==> src/rtl/ysyx_22040127_fetch_if.sv <==
// IF-stage port bundle: IF->ID handshake, redirect, instruction-memory port and status outputs.
interface ysyx_22040127_fetch_if;
  logic        id_allowin;
  logic        if_to_id_valid;
  logic [63:0] if_to_id_bus;
  logic        id_branch_taken;
  logic [31:0] id_branch_result;
  logic        inst_req;
  logic [31:0] inst_addr;
  logic        inst_gnt;
  logic        inst_rvalid;
  logic [31:0] inst_rdata;
  logic        if_fault;
  logic [63:0] perf_fetch_cnt;
  logic [31:0] perf_flush_cnt;

  modport master (
    input  id_allowin, id_branch_taken, id_branch_result, inst_gnt, inst_rvalid, inst_rdata,
    output if_to_id_valid, if_to_id_bus, inst_req, inst_addr, if_fault, perf_fetch_cnt,
           perf_flush_cnt
  );

  modport slave (
    output id_allowin, id_branch_taken, id_branch_result, inst_gnt, inst_rvalid, inst_rdata,
    input  if_to_id_valid, if_to_id_bus, inst_req, inst_addr, if_fault, perf_fetch_cnt,
           perf_flush_cnt
  );
endinterface

==> src/rtl/ysyx_22040127_fetch.sv <==
// Instruction-fetch stage: owns the PC, keeps requests in flight, buffers returns for decode.
// Optional performance counters are built only when FETCH_PERF_EN is defined.
module ysyx_22040127_fetch #(
  parameter logic [31:0] RESET_PC   = 32'h8000_0000,
  parameter int unsigned FIFO_DEPTH = 2,
  parameter int unsigned MAX_OUTST  = 2
) (
  input  logic                  clk,
  input  logic                  rst,
  ysyx_22040127_fetch_if.master io_fetch
);
  localparam int unsigned PtrW = $clog2(FIFO_DEPTH);
  localparam int unsigned CntW = $clog2(FIFO_DEPTH + 1);

  localparam logic [1:0] StBoot = 2'd0;
  localparam logic [1:0] StRun  = 2'd1;
  localparam logic [1:0] StHalt = 2'd2;

  logic [1:0]      r_state, w_state_d;
  logic [31:0]     r_pc;
  logic [CntW-1:0] r_outst, w_outst_d;
  logic [CntW-1:0] r_drop, w_drop_d;
  logic [CntW-1:0] r_cnt;
  logic [PtrW-1:0] r_wr, r_rd;
  logic [PtrW-1:0] r_aq_wr, r_aq_rd;
  logic [31:0]     r_fifo_inst [FIFO_DEPTH];
  logic [31:0]     r_fifo_pc   [FIFO_DEPTH];
  logic [31:0]     r_aq        [FIFO_DEPTH];

  logic          w_run, w_redir, w_redir_bad, w_req, w_gnt, w_rv;
  logic          w_drop_rsp, w_push, w_valid, w_pop;
  logic [CntW:0] w_occ;

  assign w_run       = (r_state == StRun);
  assign w_redir     = io_fetch.id_branch_taken && (r_state != StHalt) &&
                       (io_fetch.id_branch_result[1:0] == 2'b00);
  assign w_redir_bad = io_fetch.id_branch_taken && (r_state != StHalt) &&
                       (io_fetch.id_branch_result[1:0] != 2'b00);

  // Buffer space is reserved at issue time, so a response can always be pushed.
  assign w_occ = {1'b0, r_outst} + {1'b0, r_cnt};
  assign w_req = w_run && (r_outst < CntW'(MAX_OUTST)) && (w_occ < (CntW + 1)'(FIFO_DEPTH));

  assign w_gnt      = w_req && io_fetch.inst_gnt;
  assign w_rv       = io_fetch.inst_rvalid && (r_outst != '0);
  assign w_drop_rsp = w_rv && ((r_drop != '0) || w_redir);
  assign w_push     = w_rv && !w_drop_rsp && w_run;
  assign w_valid    = w_run && (r_cnt != '0);
  assign w_pop      = w_valid && io_fetch.id_allowin;

  always_comb begin
    w_outst_d = r_outst + CntW'(w_gnt) - CntW'(w_rv);
    w_drop_d  = r_drop;
    if (w_redir) begin
      // Everything still in flight after this edge belongs to the old path.
      w_drop_d = w_outst_d;
    end else if (w_rv && (r_drop != '0)) begin
      w_drop_d = r_drop - CntW'(1);
    end
  end

  always_comb begin
    w_state_d = r_state;
    case (r_state)
      StBoot:  w_state_d = w_redir_bad ? StHalt : StRun;
      StRun:   w_state_d = w_redir_bad ? StHalt : StRun;
      default: w_state_d = r_state;
    endcase
  end

  always_ff @(posedge clk or posedge rst) begin
    if (rst) begin
      r_state <= StBoot;
      r_pc    <= RESET_PC;
      r_outst <= '0;
      r_drop  <= '0;
      r_cnt   <= '0;
      r_wr    <= '0;
      r_rd    <= '0;
      r_aq_wr <= '0;
      r_aq_rd <= '0;
    end else begin
      r_state <= w_state_d;
      r_outst <= w_outst_d;
      r_drop  <= w_drop_d;
      if (w_redir) begin
        r_pc <= io_fetch.id_branch_result;
      end else if (w_gnt) begin
        r_pc <= r_pc + 32'd4;
      end
      if (w_gnt) r_aq_wr <= r_aq_wr + PtrW'(1);
      if (w_rv)  r_aq_rd <= r_aq_rd + PtrW'(1);
      if (w_redir) begin
        r_wr  <= '0;
        r_rd  <= '0;
        r_cnt <= '0;
      end else begin
        if (w_push) r_wr <= r_wr + PtrW'(1);
        if (w_pop)  r_rd <= r_rd + PtrW'(1);
        r_cnt <= r_cnt + CntW'(w_push) - CntW'(w_pop);
      end
    end
  end

  // Request addresses stay queued until their response returns, dropped or not.
  always_ff @(posedge clk) begin
    if (w_gnt) r_aq[r_aq_wr] <= r_pc;
    if (w_push) begin
      r_fifo_inst[r_wr] <= io_fetch.inst_rdata;
      r_fifo_pc[r_wr]   <= r_aq[r_aq_rd];
    end
  end

  assign io_fetch.if_to_id_valid = w_valid;
  assign io_fetch.if_to_id_bus   = (r_cnt != '0) ? {r_fifo_inst[r_rd], r_fifo_pc[r_rd]} : 64'd0;
  assign io_fetch.inst_req       = w_req;
  assign io_fetch.inst_addr      = r_pc;
  assign io_fetch.if_fault       = (r_state == StHalt);

`ifdef FETCH_PERF_EN
  logic [63:0] r_perf_fetch;
  logic [31:0] r_perf_flush;
  logic [1:0]  w_flush_inc;
  logic [32:0] w_flush_sum;

  assign w_flush_inc = {1'b0, w_redir} + {1'b0, w_drop_rsp};
  assign w_flush_sum = {1'b0, r_perf_flush} + 33'(w_flush_inc);

  always_ff @(posedge clk or posedge rst) begin
    if (rst) begin
      r_perf_fetch <= '0;
      r_perf_flush <= '0;
    end else begin
      if (w_pop && (r_perf_fetch != '1)) r_perf_fetch <= r_perf_fetch + 64'd1;
      r_perf_flush <= w_flush_sum[32] ? '1 : w_flush_sum[31:0];
    end
  end

  assign io_fetch.perf_fetch_cnt = r_perf_fetch;
  assign io_fetch.perf_flush_cnt = r_perf_flush;
`else
  assign io_fetch.perf_fetch_cnt = 64'd0;
  assign io_fetch.perf_flush_cnt = 32'd0;
`endif

endmodule

==> src/flat_wrapper.sv <==
// flat-port wrapper written by rule: the top's interface ports become plain ports
module ysyx_22040127_fetch_flat 
#(
  parameter logic [31:0] RESET_PC   = 32'h8000_0000,
  parameter int unsigned FIFO_DEPTH = 2,
  parameter int unsigned MAX_OUTST  = 2
)
  (clk, rst, io_fetch_id_allowin, io_fetch_id_branch_taken, io_fetch_id_branch_result, io_fetch_inst_gnt, io_fetch_inst_rvalid, io_fetch_inst_rdata, io_fetch_if_to_id_valid, io_fetch_if_to_id_bus, io_fetch_inst_req, io_fetch_inst_addr, io_fetch_if_fault, io_fetch_perf_fetch_cnt, io_fetch_perf_flush_cnt);
  ysyx_22040127_fetch_if io_fetch_i ();
  input  logic clk;
  input  logic rst;
  input wire logic [$bits(io_fetch_i.id_allowin)-1:0] io_fetch_id_allowin;
  input wire logic [$bits(io_fetch_i.id_branch_taken)-1:0] io_fetch_id_branch_taken;
  input wire logic [$bits(io_fetch_i.id_branch_result)-1:0] io_fetch_id_branch_result;
  input wire logic [$bits(io_fetch_i.inst_gnt)-1:0] io_fetch_inst_gnt;
  input wire logic [$bits(io_fetch_i.inst_rvalid)-1:0] io_fetch_inst_rvalid;
  input wire logic [$bits(io_fetch_i.inst_rdata)-1:0] io_fetch_inst_rdata;
  output wire logic [$bits(io_fetch_i.if_to_id_valid)-1:0] io_fetch_if_to_id_valid;
  output wire logic [$bits(io_fetch_i.if_to_id_bus)-1:0] io_fetch_if_to_id_bus;
  output wire logic [$bits(io_fetch_i.inst_req)-1:0] io_fetch_inst_req;
  output wire logic [$bits(io_fetch_i.inst_addr)-1:0] io_fetch_inst_addr;
  output wire logic [$bits(io_fetch_i.if_fault)-1:0] io_fetch_if_fault;
  output wire logic [$bits(io_fetch_i.perf_fetch_cnt)-1:0] io_fetch_perf_fetch_cnt;
  output wire logic [$bits(io_fetch_i.perf_flush_cnt)-1:0] io_fetch_perf_flush_cnt;
  assign io_fetch_i.id_allowin = io_fetch_id_allowin;
  assign io_fetch_i.id_branch_taken = io_fetch_id_branch_taken;
  assign io_fetch_i.id_branch_result = io_fetch_id_branch_result;
  assign io_fetch_i.inst_gnt = io_fetch_inst_gnt;
  assign io_fetch_i.inst_rvalid = io_fetch_inst_rvalid;
  assign io_fetch_i.inst_rdata = io_fetch_inst_rdata;
  assign io_fetch_if_to_id_valid = io_fetch_i.if_to_id_valid;
  assign io_fetch_if_to_id_bus = io_fetch_i.if_to_id_bus;
  assign io_fetch_inst_req = io_fetch_i.inst_req;
  assign io_fetch_inst_addr = io_fetch_i.inst_addr;
  assign io_fetch_if_fault = io_fetch_i.if_fault;
  assign io_fetch_perf_fetch_cnt = io_fetch_i.perf_fetch_cnt;
  assign io_fetch_perf_flush_cnt = io_fetch_i.perf_flush_cnt;
  ysyx_22040127_fetch #(.RESET_PC(RESET_PC), .FIFO_DEPTH(FIFO_DEPTH), .MAX_OUTST(MAX_OUTST)) u_core (.clk(clk), .rst(rst), .io_fetch(io_fetch_i));
endmodule
==> config.mk <==
export PLATFORM = ihp-sg13g2
export DESIGN_NAME = ysyx_22040127_fetch_flat
export DESIGN_NICKNAME = d
export VERILOG_FILES = /design/src/rtl/ysyx_22040127_fetch_if.sv /design/src/rtl/ysyx_22040127_fetch.sv /design/src/flat_wrapper.sv
export SDC_FILE = /design/constraint.sdc
export NUM_CORES = 1
export LEC_CHECK = 0
export BUFFER_PORTS_ARGS = -buffer_cell sg13g2_buf_1
export CORE_ASPECT_RATIO = 1.25
export CORE_MARGIN = 20
export CORE_UTILIZATION = 45
export DETAILED_ROUTE_END_ITERATION = 16
export GPL_TIMING_DRIVEN = 0
export PLACE_DENSITY = 0.69
export RECOVER_POWER = 100
export SLEW_MARGIN = 20
export SYNTH_ARGS = -nofsm -noshare
export SYNTH_HDL_FRONTEND = slang
export SYNTH_SLANG_ARGS = --single-unit
==> constraint.sdc <==
create_clock -name clk -period 1.9 [get_ports clk]
set_clock_uncertainty 0.2 [all_clocks]
set_input_delay 0.38 -clock clk [delete_from_list [all_inputs] [get_ports clk]]
set_output_delay 0.38 -clock clk [all_outputs]
set_load 0.005 [all_outputs]
# Word-level counts from Yosys, hierarchy flattened
# Memory sizes are Yosys's and may differ from the RTL's.
# Cells that the tools add are included.
dict set report totals {
  memories 3
  ff_bits 44
  output_inout_bits 195
  ramBits 192
}
dict set report op_classes {
  n_mux 15
  magnitude_cmp 2
  add_sub_neg 11
  eq_ne 3
  n_reduce_logical 26
}
# name depth width rd rd_clocked_by_memory_dff write_ports line_no
set mem_list {}
lappend mem_list {u_core.r_aq 2 32 1 0 1 ysyx_22040127_fetch.sv:28} ;# logic [31:0] r_aq [FIFO_DEPTH];
lappend mem_list {u_core.r_fifo_inst 2 32 1 0 1 ysyx_22040127_fetch.sv:26} ;# logic [31:0] r_fifo_inst [FIFO_DEPTH];
lappend mem_list {u_core.r_fifo_pc 2 32 1 0 1 ysyx_22040127_fetch.sv:27} ;# logic [31:0] r_fifo_pc [FIFO_DEPTH];
# op count
set op_table {}
lappend op_table {{32-bit 2-to-1 mux} 2}
lappend op_table {{64-bit 2-to-1 mux} 1}
lappend op_table {{32-bit by 3-bit adder with 32-bit output (second input constant)} 1}
lappend op_table {{2-bit nonzero test} 8}
lappend op_table {{1-bit logical AND} 13}
lappend op_table {{1-bit 2-to-1 mux} 8}
lappend op_table {{2-bit 2-to-1 mux} 4}
lappend op_table {{1-bit adder (second input constant)} 4}
lappend op_table {{2-bit by 1-bit adder with 2-bit output} 2}
lappend op_table {{2-bit logical NOT} 2}
lappend op_table {{2-bit by 1-bit subtractor with 2-bit output} 2}
lappend op_table {{2-bit by 2-bit adder with 3-bit output} 1}
lappend op_table {{3-bit by 2-bit less-than comparator with 1-bit output (second input constant)} 1}
lappend op_table {{2-bit by 1-bit equality test with 1-bit output (second input constant)} 1}
lappend op_table {{2-bit equality test (second input constant)} 1}
lappend op_table {{2-bit less-than comparator (second input constant)} 1}
lappend op_table {{2-bit != test (second input constant)} 1}
lappend op_table {{2-bit OR reduction} 1}
lappend op_table {{2-bit by 1-bit subtractor with 2-bit output (second input constant)} 1}
lappend op_table {{1-bit logical NOT} 1}
lappend op_table {{1-bit logical OR} 1}

# Longest topological paths before layout
# Gate-level depths: netlist of run 1.
dict set report depth {
  word_depth 11
  depth_mapped 10
}

# Worst setup path after synthesis of run 1
# No wires, ideal clock.
dict set report synth_path {
  path_kind {input to register}
  from {input port io_fetch_inst_rvalid}
  to {memory u_core.r_fifo_inst[0][11]}
  required_time_ns 1.582
  t_arrival_ns 1.244
  stages 8
  setup_ns 0.118
  slack_ns 0.338
  path_cell_list {o21ai_1 -> buf_4 -> nor4_2 -> nand3b_1 -> buf_4 -> buf_16 -> buf_16 -> mux2_1}
}
dict set report synth_via {
  elab_chain_len 7
}
# item line_no
set synth_lines {}
lappend synth_lines {{start: declaration} flat_wrapper.sv:16} ;# input wire logic [$bits(io_fetch_i.inst_rvalid)-1:0] io_fetch_inst_rvalid;
lappend synth_lines {{1-bit logical AND *} ysyx_22040127_fetch.sv:45} ;# assign w_rv = io_fetch.inst_rvalid && (r_outst != '0);
lappend synth_lines {{1-bit logical AND} ysyx_22040127_fetch.sv:46} ;# assign w_drop_rsp = w_rv && ((r_drop != '0) || w_redir);
lappend synth_lines {{1-bit logical NOT} ysyx_22040127_fetch.sv:47} ;# assign w_push = w_rv && !w_drop_rsp && w_run;
lappend synth_lines {{1-bit logical AND * (2 in series)} ysyx_22040127_fetch.sv:47}
lappend synth_lines {{1-bit 2-to-1 mux *} ysyx_22040127_fetch.sv:108} ;# if (w_push) begin
lappend synth_lines {{1-bit 2-to-1 mux (not written as such) *} ysyx_22040127_fetch.sv:109} ;# r_fifo_inst[r_wr] <= io_fetch.inst_rdata;
lappend synth_lines {{end: declaration} ysyx_22040127_fetch.sv:26}
# Every way passes the cells marked *; elsewhere a longest branch is shown, timed or not.

# Final worst setup path of run 1
dict set report layout_path {
  from {register u_core.r_rd}
  to {output port io_fetch_if_to_id_bus[23]}
}
dict set report layout_via {
  elab_chain_len 2
}
# item line_no
set layout_lines {}
lappend layout_lines {{start: declaration} ysyx_22040127_fetch.sv:24} ;# logic [PtrW-1:0] r_wr, r_rd;
lappend layout_lines {{start signal: assignment} ysyx_22040127_fetch.sv:99} ;# if (w_pop) r_rd <= r_rd + PtrW'(1);
lappend layout_lines {{memory 2 x 32 bit} --}
lappend layout_lines {{64-bit 2-to-1 mux} ysyx_22040127_fetch.sv:115} ;# assign io_fetch.if_to_id_bus = (r_cnt != '0) ? {r_fifo_inst[r_rd], r_fifo_pc[r_rd]} : 64'd0;
lappend layout_lines {{end: declaration} flat_wrapper.sv:19} ;# output wire logic [$bits(io_fetch_i.if_to_id_bus)-1:0] io_fetch_if_to_id_bus;
# Every way passes these cells.

==> flow_summary.toml, run 1 <==
[placed_design]
dp_hpwl_mm = 36.4
dpl.cell_count = 1653
gp_congestion = 0.572
port_buffers = 164
post_dp_cell_area_sq_um = 24300

[timing]
slew_headroom_pct = 82.7
fmaxAchievable_mhz = 547
final.period_utilization_pct = 96.2
rsz0062_at_grt = "yes"
slew_viol_final = 0
hold_viol = 0
setup_tns_ns = 0
drv_fanout = 0
layout_min_cycle_time_ns = 1.83
setup_viol = 0
worstMarginPinSlew_ns = 0.435
whs_ns = 0.0427

[clocking]
cts_sinks = 226
clk_latency_ns = 0.29
cts_htree_levels = 3
root_buffer = "buf_8"
cts_tree = "done"
clk_pin_slew_ns = 0.02
clockBufferDepth = 3
numCtsBuffers = 38

[pwr]
ir_drop_v = 0.00925
p_leak_uw = 1.29
power_density_nw_per_um2 = 460

[critical_path]
path_common_cell = "buf_4"
critPathTopFamily = "buffers and inverters"
critPathSlowestCell = "dfrbpq_2"
critPathArrivalTime_ns = 1.25
worst-r2r-cell-count = 9
path_class = "flop to primary output"
path_buf_inv = 5
start_kind = "flop"
worst_setup_path_end_kind = "primary output"
critPathMaxFanout = 8
cp.required_ns = 1.32
crit_chain = "buf_8 -> buf_4 -> buf_4 -> buf_4 -> nand2_1 -> a21oi_2 -> buf_1"
path_depth = 7
slowest_delay_ns = 0.23

[floorplanning]
core-area_sq_um = 44700
die_h_um = 279
die-area_sq_um = 64400
io_pins = 265
tap_cells = 0
rows = 62
die_w_um = 231
start_util_pct = 46.0

[logic_synthesis]
postSynthAreaPerCell_sq_um = 18.1
yosysWarnings = 1
syn-cell-area_sq_um = 20500
synth-seq-cells = 226
synth_area_leaders = "dfrbpq_1 (54%), mux2_1 (11%), nand2_1 (6.0%), buf_1 (5.2%), o21ai_1 (4.4%)"
synth_cell_types = 36
syn_inst = 1137
synth_area_leader_cell = "dfrbpq_1"
synth_top_area_share_pct = 53.9
seq_area_frac_synth_pct = 53.9

[global_routing]
grtUsageTotal_pct = 9.07
grt_overflow = 0
grt_pass1_wl_mm = 66.4
grt_max_degree = 9
grt_pass1_vias = 9025
antenna_found_initial = 0

[layout]
finalInstanceArea_sq_um = 26400
final_layout_size_suffix_gt1_share_pct = 8.26
fin_cells = 1707
final_util_pct = 59.2
layout_common_cells = "buf_1 (347), dfrbpq_1 (223), tiehi (184)"
n_antenna_cell = 0
nets = 1775
layout_commonest_cell = "buf_1"
syn_to_final_growth_pct = 28.6

[routing]
dr.pass1.iters = 4
routedWlPerCell_um = 26.6
ant_nets = 0
drtIter0Drc = 355
routed_wl_mm = 45.3
drcViolationCount = 0
via_count = 8747
via_per_inst = 5.12

[run_status]
outcome = "finished clean"

[flow_run]
cap_viol_max_count = 0

[worst_hold_path]
whs_path_depth = 3
hold_class = "input port to flop"
-- synth_stat cells, drive strengths merged --
| cell type | number |
|---|---|
| tiehi | 1 |
| xor2 | 20 |
| xnor2 | 10 |
| and2 | 10 |
| nor4 | 6 |
| tielo | 1 |
| o21ai | 100 |
| inv | 11 |
| nor2b | 34 |
| and3 | 5 |
| a22oi | 1 |
| nand4 | 15 |
| or4 | 6 |
| mux2 | 119 |
| nor2 | 18 |
| or3 | 1 |
| buf | 185 |
| dfrbpq | 226 |
| nand3 | 18 |
| nand3b | 3 |
| nor3 | 6 |
| nand2b | 65 |
| or2 | 3 |
| nand2 | 170 |
| a21oi | 98 |
| a221oi | 2 |
| and4 | 3 |
-- area by class of cell --
| class | instances | area [sq um] |
|---|---|---|
| clock buffer | 42 | 1710 |
| buffer | 182 | 1820 |
| fill | 2352 | 18200 |
| sequential | 226 | 11100 |
| tie | 284 | 2060 |
| timing repair buffer | 249 | 2100 |
| multi-input combinational | 713 | 7580 |
| inverter | 11 | 59.9 |
-- routing by layer --
| layer | routed length, um | track usage, % | vias up | share of wire (%) |
|---|---|---|---|---|
| Metal5 | 6 | 0 | - | 0.013 |
| Metal4 | 1020 | 0.0411 | 2 | 2.2 |
| Metal3 | 19600 | 14.0 | 153 | 43 |
| Metal2 | 24800 | 23.2 | 3837 | 55 |
| Metal1 | - | - | 4755 | - |
-- power by group --
| part | total (uW) | switching [uW] | internal [uW] |
|---|---|---|---|
| clock network | 4290 | 1420 | 2860 |
| registers | 6950 | 164 | 6790 |
| logic | 909 | 553 | 355 |
| total | 12100 | 2140 | 10000 |
-- registers in the layout (all words and copies together), names as in the netlist --
signal	cells
u_core.r_rd	1
u_core.r_aq_wr	1
u_core.r_state	2
u_core.r_fifo_inst	64
u_core.io_fetch.inst_addr	30
u_core.r_aq_rd	1
u_core.r_aq	60
u_core.r_drop	2
u_core.r_wr	1
u_core.r_fifo_pc	60
u_core.r_cnt	2
u_core.r_outst	2
-- worst reg2reg max path, stage delays in order, from the launching register on --
cell      delay [ns]
dfrbpq_1        0.21
nor2b_1         0.15
or4_1           0.16
buf_4           0.16
nand3_1         0.20
buf_4           0.15
buf_16          0.08
buf_8           0.07
buf_1           0.17
o21ai_1         0.13
-- timing repair --
action / 4_1_cts / 5_1_grt
endpoints found under the setup margin: 190 / 160
gates resized for setup: 64 / 32
setup buffers: 8 / 7
pin swaps: 5 / 5
hold buffers: 0 / 0
-- logic make-up after synthesis --
group	count (synthesis)	share of synthesized area, %
AOI/OAI and AO/OA	201	8.94
DFF	226	53.9
other	2	0.0707
muxes	119	10.5
and+or+nand+nor	363	15.3
buffers and inverters	196	9.17
xor gates and xnor gates	30	2.12
-- per-stage QoR --
step           worst slack, ns  total power [uW]
6_report                0.0717             12100
5_1_grt                -0.0300             12500
4_1_cts                0.00872             12200
3_5_place_dp            -0.919              7890
3_3_place_gp            -0.130              7830
2_1_floorplan            0.338              7500
-- final timing paths --
kind | startpoint | slack [ns] | endpoint
worst max-delay path | u_core.r_rd | 0.07 | io_fetch_if_to_id_bus[23]
worst min-delay path | io_fetch_id_branch_result[15] | 0.04 | u_core.io_fetch.inst_addr[15]
worst max register to register | u_core.r_state[1] | 0.07 | u_core.r_fifo_pc[1][26]
worst min register to register | u_core.r_fifo_pc[0][3] | 0.08 | u_core.r_fifo_pc[0][3]
max in group asynchronous | rst | 0.77 | u_core.io_fetch.inst_addr[20]
min in group asynchronous | rst | 0.38 | u_core.r_outst[1]
(Power assumes the default switching activity.)
==> inputs of run 2 (changes only) <==
Settings changed: PLACE_DENSITY 0.69 to 0.72.
Clock period 1.9 ns to 1.6 ns, I/O delays scaled along.
==> flow_summary.toml, run 2 (synthesis gave the netlist of run 1 again) <==
[run_status]
outcome = "complete, but fails checks"
violations = "setup timing"

[timing]
setup_viol = 154
rsz0062_at_grt = "yes"
layout_min_cycle_time_ns = 1.77
fin_ws_ns = -0.166
whs_ns = 0.0343
fmaxAchievable_mhz = 566
slew_viol_final = 0
drv_fanout = 0
setup_tns_ns = -9.26
worstMarginPinSlew_ns = 0.270
hold_viol = 0
slew_headroom_pct = 89.2
final.period_utilization_pct = 110

[layout]
finalInstanceArea_sq_um = 30400
final_layout_size_suffix_gt1_share_pct = 22.1
layout_common_cells = "buf_1 (273), dfrbpq_1 (211), tiehi (184)"
largest_reg_flops = 64
layout_commonest_cell = "buf_1"
nets = 1862
num-fill-cells = 1955
syn_to_final_growth_pct = 48.1
largest-register = "u_core.r_fifo_inst"
n_antenna_cell = 0
top_regs = "u_core.r_fifo_inst x64, u_core.r_aq x60, u_core.r_fifo_pc x60"

[global_routing]
grt_pass1_vias = 9436
antenna_found_initial = 0
grtUsageTotal_pct = 9.54
grt_max_degree = 9
grtUsagemetal2_pct = 25.3
grt_pass1_wl_mm = 70.1
gr-usage-metal3_pct = 14.0
grt-busiest-layer = "Metal2"
grt_overflow = 0
grt_use_metal4_pct = 0.171

[routing]
drcViolationCount = 0
via_count = 9533
via_per_inst = 5.31
drtIter0Drc = 460
routed_wl_mm = 51.1
routedWlPerCell_um = 28.5
ant_nets = 0
dr.pass1.iters = 4

[critical_path]
crit_chain = "nor2b_2 -> or4_1 -> buf_8 -> buf_8 -> nand3_1 -> buf_4 -> buf_16 -> buf_16 -> buf_16 -> buf_16 -> mux2_1"
slowest_delay_ns = 0.20
cp.required_ns = 1.55
startpoint = "u_core.r_state[1]"
start_kind = "flop"
path_common_cell = "buf_16"
path_depth = 11
critPathTopFamily = "buffers and inverters"
regToRegStartpoint = "u_core.r_state[1]"
critPathArrivalTime_ns = 1.72
worst-r2r-cell-count = 11
critPathSlowestCell = "dfrbpq_2"
worst_setup_path_end_kind = "flop"
path_buf_inv = 7
critPathMaxFanout = 8
path_class = "flop to flop"

[clocking]
clk_latency_ns = 0.29
clockBufferDepth = 3
clk_pin_slew_ns = 0.03
root_buffer = "buf_8"
cts_sinks = 226
cts_tree = "done"
cts_htree_levels = 3
numCtsBuffers = 38

[floorplanning]
die_h_um = 279
die-area_sq_um = 64400
core-area_sq_um = 44700
start_util_pct = 46.0
tap_cells = 0
rows = 62
die_w_um = 231
io_pins = 265

[placed_design]
gp_congestion = 0.568
post_dp_cell_area_sq_um = 24300
dp_hpwl_mm = 36.2
pre_cts_ws_ns = -1.13
port_buffers = 164

[pwr]
p_leak_uw = 1.17
ir_drop_v = 0.00529
power_density_nw_per_um2 = 480
total_power_uw = 14600

[worst_hold_path]
whs_path_depth = 3
min-delay-start = "io_fetch_id_branch_result[28]"
hold_class = "input port to flop"

[flow_run]
cap_viol_max_count = 0
==> run 2: changes by cell type in the layout (fill, tap and decap cells not counted), sizes merged <==
| cell | before | now |
|---|---|---|
| dlygate4sd3 | 0 | 26 |
| buf | 473 | 534 |
==> run 2: layer usage <==
metal	vias up	wire (um)	share of wire (%)
Metal5	-	0	0
Metal4	0	1510	2.9
Metal3	212	20500	40
Metal2	4369	29100	57
Metal1	4952	-	-
==> run 2: cell type report <==
type / instances / area, sq um / share of cell area, %
Multi-Input combinational cell: 713 / 8080 / 26.6
Clock buffer: 42 / 1710 / 5.62
Sequential cell: 226 / 11100 / 36.5
Inverter: 11 / 59.9 / 0.197
Buffer: 174 / 2460 / 8.10
Tie cell: 284 / 2060 / 6.78
Timing Repair Buffer: 344 / 4940 / 16.2
==> run 2: final timing paths <==
check	end	slack, ns
max	u_core.r_fifo_inst[1][22]	-0.17
min	u_core.io_fetch.inst_addr[28]	0.03
max reg2reg	u_core.r_fifo_inst[1][22]	-0.17
min reg2reg	u_core.r_fifo_pc[0][11]	0.08
max in group asynchronous	u_core.r_drop[1]	0.52
min in group asynchronous	u_core.io_fetch.inst_addr[5]	0.33
==> run 2: what timing repair did <==
action / CTS / global route
endpoints found under the setup margin: 262 / 266
setup buffers: 31 / 55
resized for setup: 254 / 256
hold buffers: 25 / 1
pin swaps: 41 / 56
hold endpoints to repair: 25 / 1
==> run 2: worst reg2reg max path, stage delays in order (launching register included) <==
cell,delay [ns]
dfrbpq_2,0.20
nor2b_2,0.13
or4_1,0.15
buf_8,0.11
buf_8,0.08
nand3_1,0.16
buf_4,0.13
buf_16,0.08
buf_16,0.08
buf_16,0.08
buf_16,0.08
mux2_1,0.17
==> run 2: where the power goes <==
part,switching (uW),internal (uW)
clock,1730,3400
combinational,670,484
sequential,223,8070
total,2620,12000
==> run 2: metrics by stage <==
| step | util (%) | cells |
|---|---|---|
| 5_1_grt | 68.1 | 1794 |
| 2_1_floorplan | - | 1419 |
| 4_1_cts | 63.6 | 1749 |
| 6_report | 68.1 | 1794 |
| 3_3_place_gp | 53.2 | 1583 |
| 3_5_place_dp | 54.4 | 1653 |
==> inputs of run 3 (changes only) <==
==> constraint.sdc (replaced) <==
create_clock -name clk -period 1.6 [get_ports clk]
set_clock_uncertainty 0.2 [all_clocks]
set_input_delay 0.32 -clock clk [delete_from_list [all_inputs] [get_ports clk]]
set_output_delay 0.32 -clock clk [all_outputs]
set_load 0.02 [all_outputs]
==> flow_summary.toml, run 3 (synthesis gave the netlist of run 1 again) <==
[routing]
via_per_inst = 5.46
routedWlPerCell_um = 30.0
routed_wl_mm = 53.8
dr.pass1.iters = 5
via_count = 9804
drtIter0Drc = 618
drcViolationCount = 0
ant_nets = 0

[layout]
fin_cells = 1796
layout_commonest_cell = "buf_1"
largest_reg_flops = 64
syn_to_final_growth_pct = 54.4
final_layout_size_suffix_gt1_share_pct = 24.3
top_regs = "u_core.r_fifo_inst x64, u_core.r_aq x60, u_core.r_fifo_pc x60"
nets = 1864
layout_common_cells = "buf_1 (279), dfrbpq_1 (209), tiehi (184)"
n_antenna_cell = 0
finalInstanceArea_sq_um = 31700
largest-register = "u_core.r_fifo_inst"

[worst_hold_path]
hold_class = "input port to flop"
whs_path_depth = 3
hold_path_end = "u_core.io_fetch.inst_addr[28]"
min-delay-start = "io_fetch_id_branch_result[28]"

[clocking]
cts_tree = "done"
clk_latency_ns = 0.30
cts_htree_levels = 3
clk_pin_slew_ns = 0.03
numCtsBuffers = 38
clockBufferDepth = 3
root_buffer = "buf_8"
cts_sinks = 226

[floorplanning]
io_pins = 265
die_h_um = 279
core-area_sq_um = 44700
die-area_sq_um = 64400
tap_cells = 0
die_w_um = 231
rows = 62
start_util_pct = 46.0

[critical_path]
path_common_cell = "buf_16"
crit_chain = "nand2b_2 -> nor4_2 -> buf_2 -> nand3b_1 -> buf_4 -> buf_16 -> buf_16 -> buf_16 -> buf_8 -> o21ai_1"
regToRegStartpoint = "u_core.r_state[1]"
critPathTopFamily = "buffers and inverters"
start_kind = "flop"
worst-r2r-cell-count = 10
reg2reg_slack_ns = -0.14
path_class = "flop to flop"
critPathSlowestCell = "dfrbpq_2"
slowest_delay_ns = 0.20
cp.required_ns = 1.54
critPathArrivalTime_ns = 1.68
timing.rr.end = "u_core.r_fifo_pc[0][2]"
worst_setup_path_end_kind = "flop"
critPathMaxFanout = 8
path_buf_inv = 6

[timing]
slew_headroom_pct = 89.5
worstMarginPinSlew_ns = 0.262
rsz0062_at_grt = "yes"
setup_viol = 162
whs_ns = 0.0315
fin_ws_ns = -0.141
drv_fanout = 0
layout_min_cycle_time_ns = 1.74
fmaxAchievable_mhz = 575
hold_viol = 0
slew_viol_final = 0
final.period_utilization_pct = 109

[pwr]
total_power_uw = 14800
power_density_nw_per_um2 = 466
p_leak_uw = 1.15
ir_drop_v = 0.00792

[global_routing]
grt_pass1_wl_mm = 74.3
grtUsageTotal_pct = 10.2
grt_overflow = 0
grt_pass1_vias = 9621
grt_max_degree = 9
antenna_found_initial = 0

[run_status]
outcome = "complete, but fails checks"
violations = "setup timing"

[placed_design]
port_buffers = 164
dp_hpwl_mm = 36.2
gp_congestion = 0.568
dpl.cell_count = 1653
post_dp_cell_area_sq_um = 24300

[flow_run]
cap_viol_max_count = 0
run 3: power by group:
part           internal, uW  switching, uW  total [uW]
combinational           472            833        1300
clock                  3400           1760        5170
sequential             8080            226        8300
run 3: cell type report:
| cell class | count | area, sq um |
|---|---|---|
| Timing Repair Buffer | 357 | 6310 |
| Clock buffer | 42 | 1710 |
| Sequential cell | 226 | 11100 |
| Tie cell | 284 | 2060 |
| Fill cell | 1794 | 12900 |
| Multi-Input combinational cell | 713 | 8230 |
| Buffer | 163 | 2240 |
| Inverter | 11 | 59.9 |
run 3: worst max-delay path by stage:
stage,startpoint,end,slack (ns),cells past startpoint
6_report,u_core.r_state[1],u_core.r_fifo_pc[0][2],-0.14,10
5_1_grt,u_core.r_state[1],u_core.r_fifo_inst[1][25],-0.23,11
4_1_cts,u_core.r_outst[0],u_core.r_fifo_inst[1][22],-0.21,12
3_5_place_dp,io_fetch_id_branch_taken,u_core.r_fifo_inst[1][13],-1.13,12
3_3_place_gp,io_fetch_inst_rvalid,u_core.r_fifo_inst[0][29],-0.36,9
2_1_floorplan,u_core.io_fetch.inst_addr[10],u_core.io_fetch.inst_addr[19],0.08,7
run 3: routing by layer:
metal | GRT usage, % | routed length, um | share of wire (%)
Metal4 | 0.0274 | 1970 | 3.7
Metal3 | 14.2 | 20700 | 38
Metal5 | 0 | 6 | 0.011
Metal2 | 28.0 | 31100 | 58
run 3: tightest hold or removal path, stage by stage:
cell,delay [ns]
buf_1,0.05
nand2_1,0.05
nand4_1,0.04
run 3: timing repair:
| action | 4_1_cts | 5_1_grt |
|---|---|---|
| hold endpoints to repair | 25 | 0 |
| endpoints found under the setup margin | 262 | 265 |
| hold buffers | 25 | 0 |
| resized for setup | 495 | 172 |
| pin swaps | 88 | 68 |
| setup buffers | 53 | 53 |
run 3: metrics by stage:
stage                     setup slack (ns)  utilization [%]  setup TNS [ns]
after CTS                           -0.206             68.0          -25.65
after floorplan                     0.0803                -               0
after detailed placement             -1.13             54.4         -131.47
after global routing                -0.233             71.0          -26.99
after global placement              -0.363             53.2          -63.76
final                               -0.141             71.0          -10.78
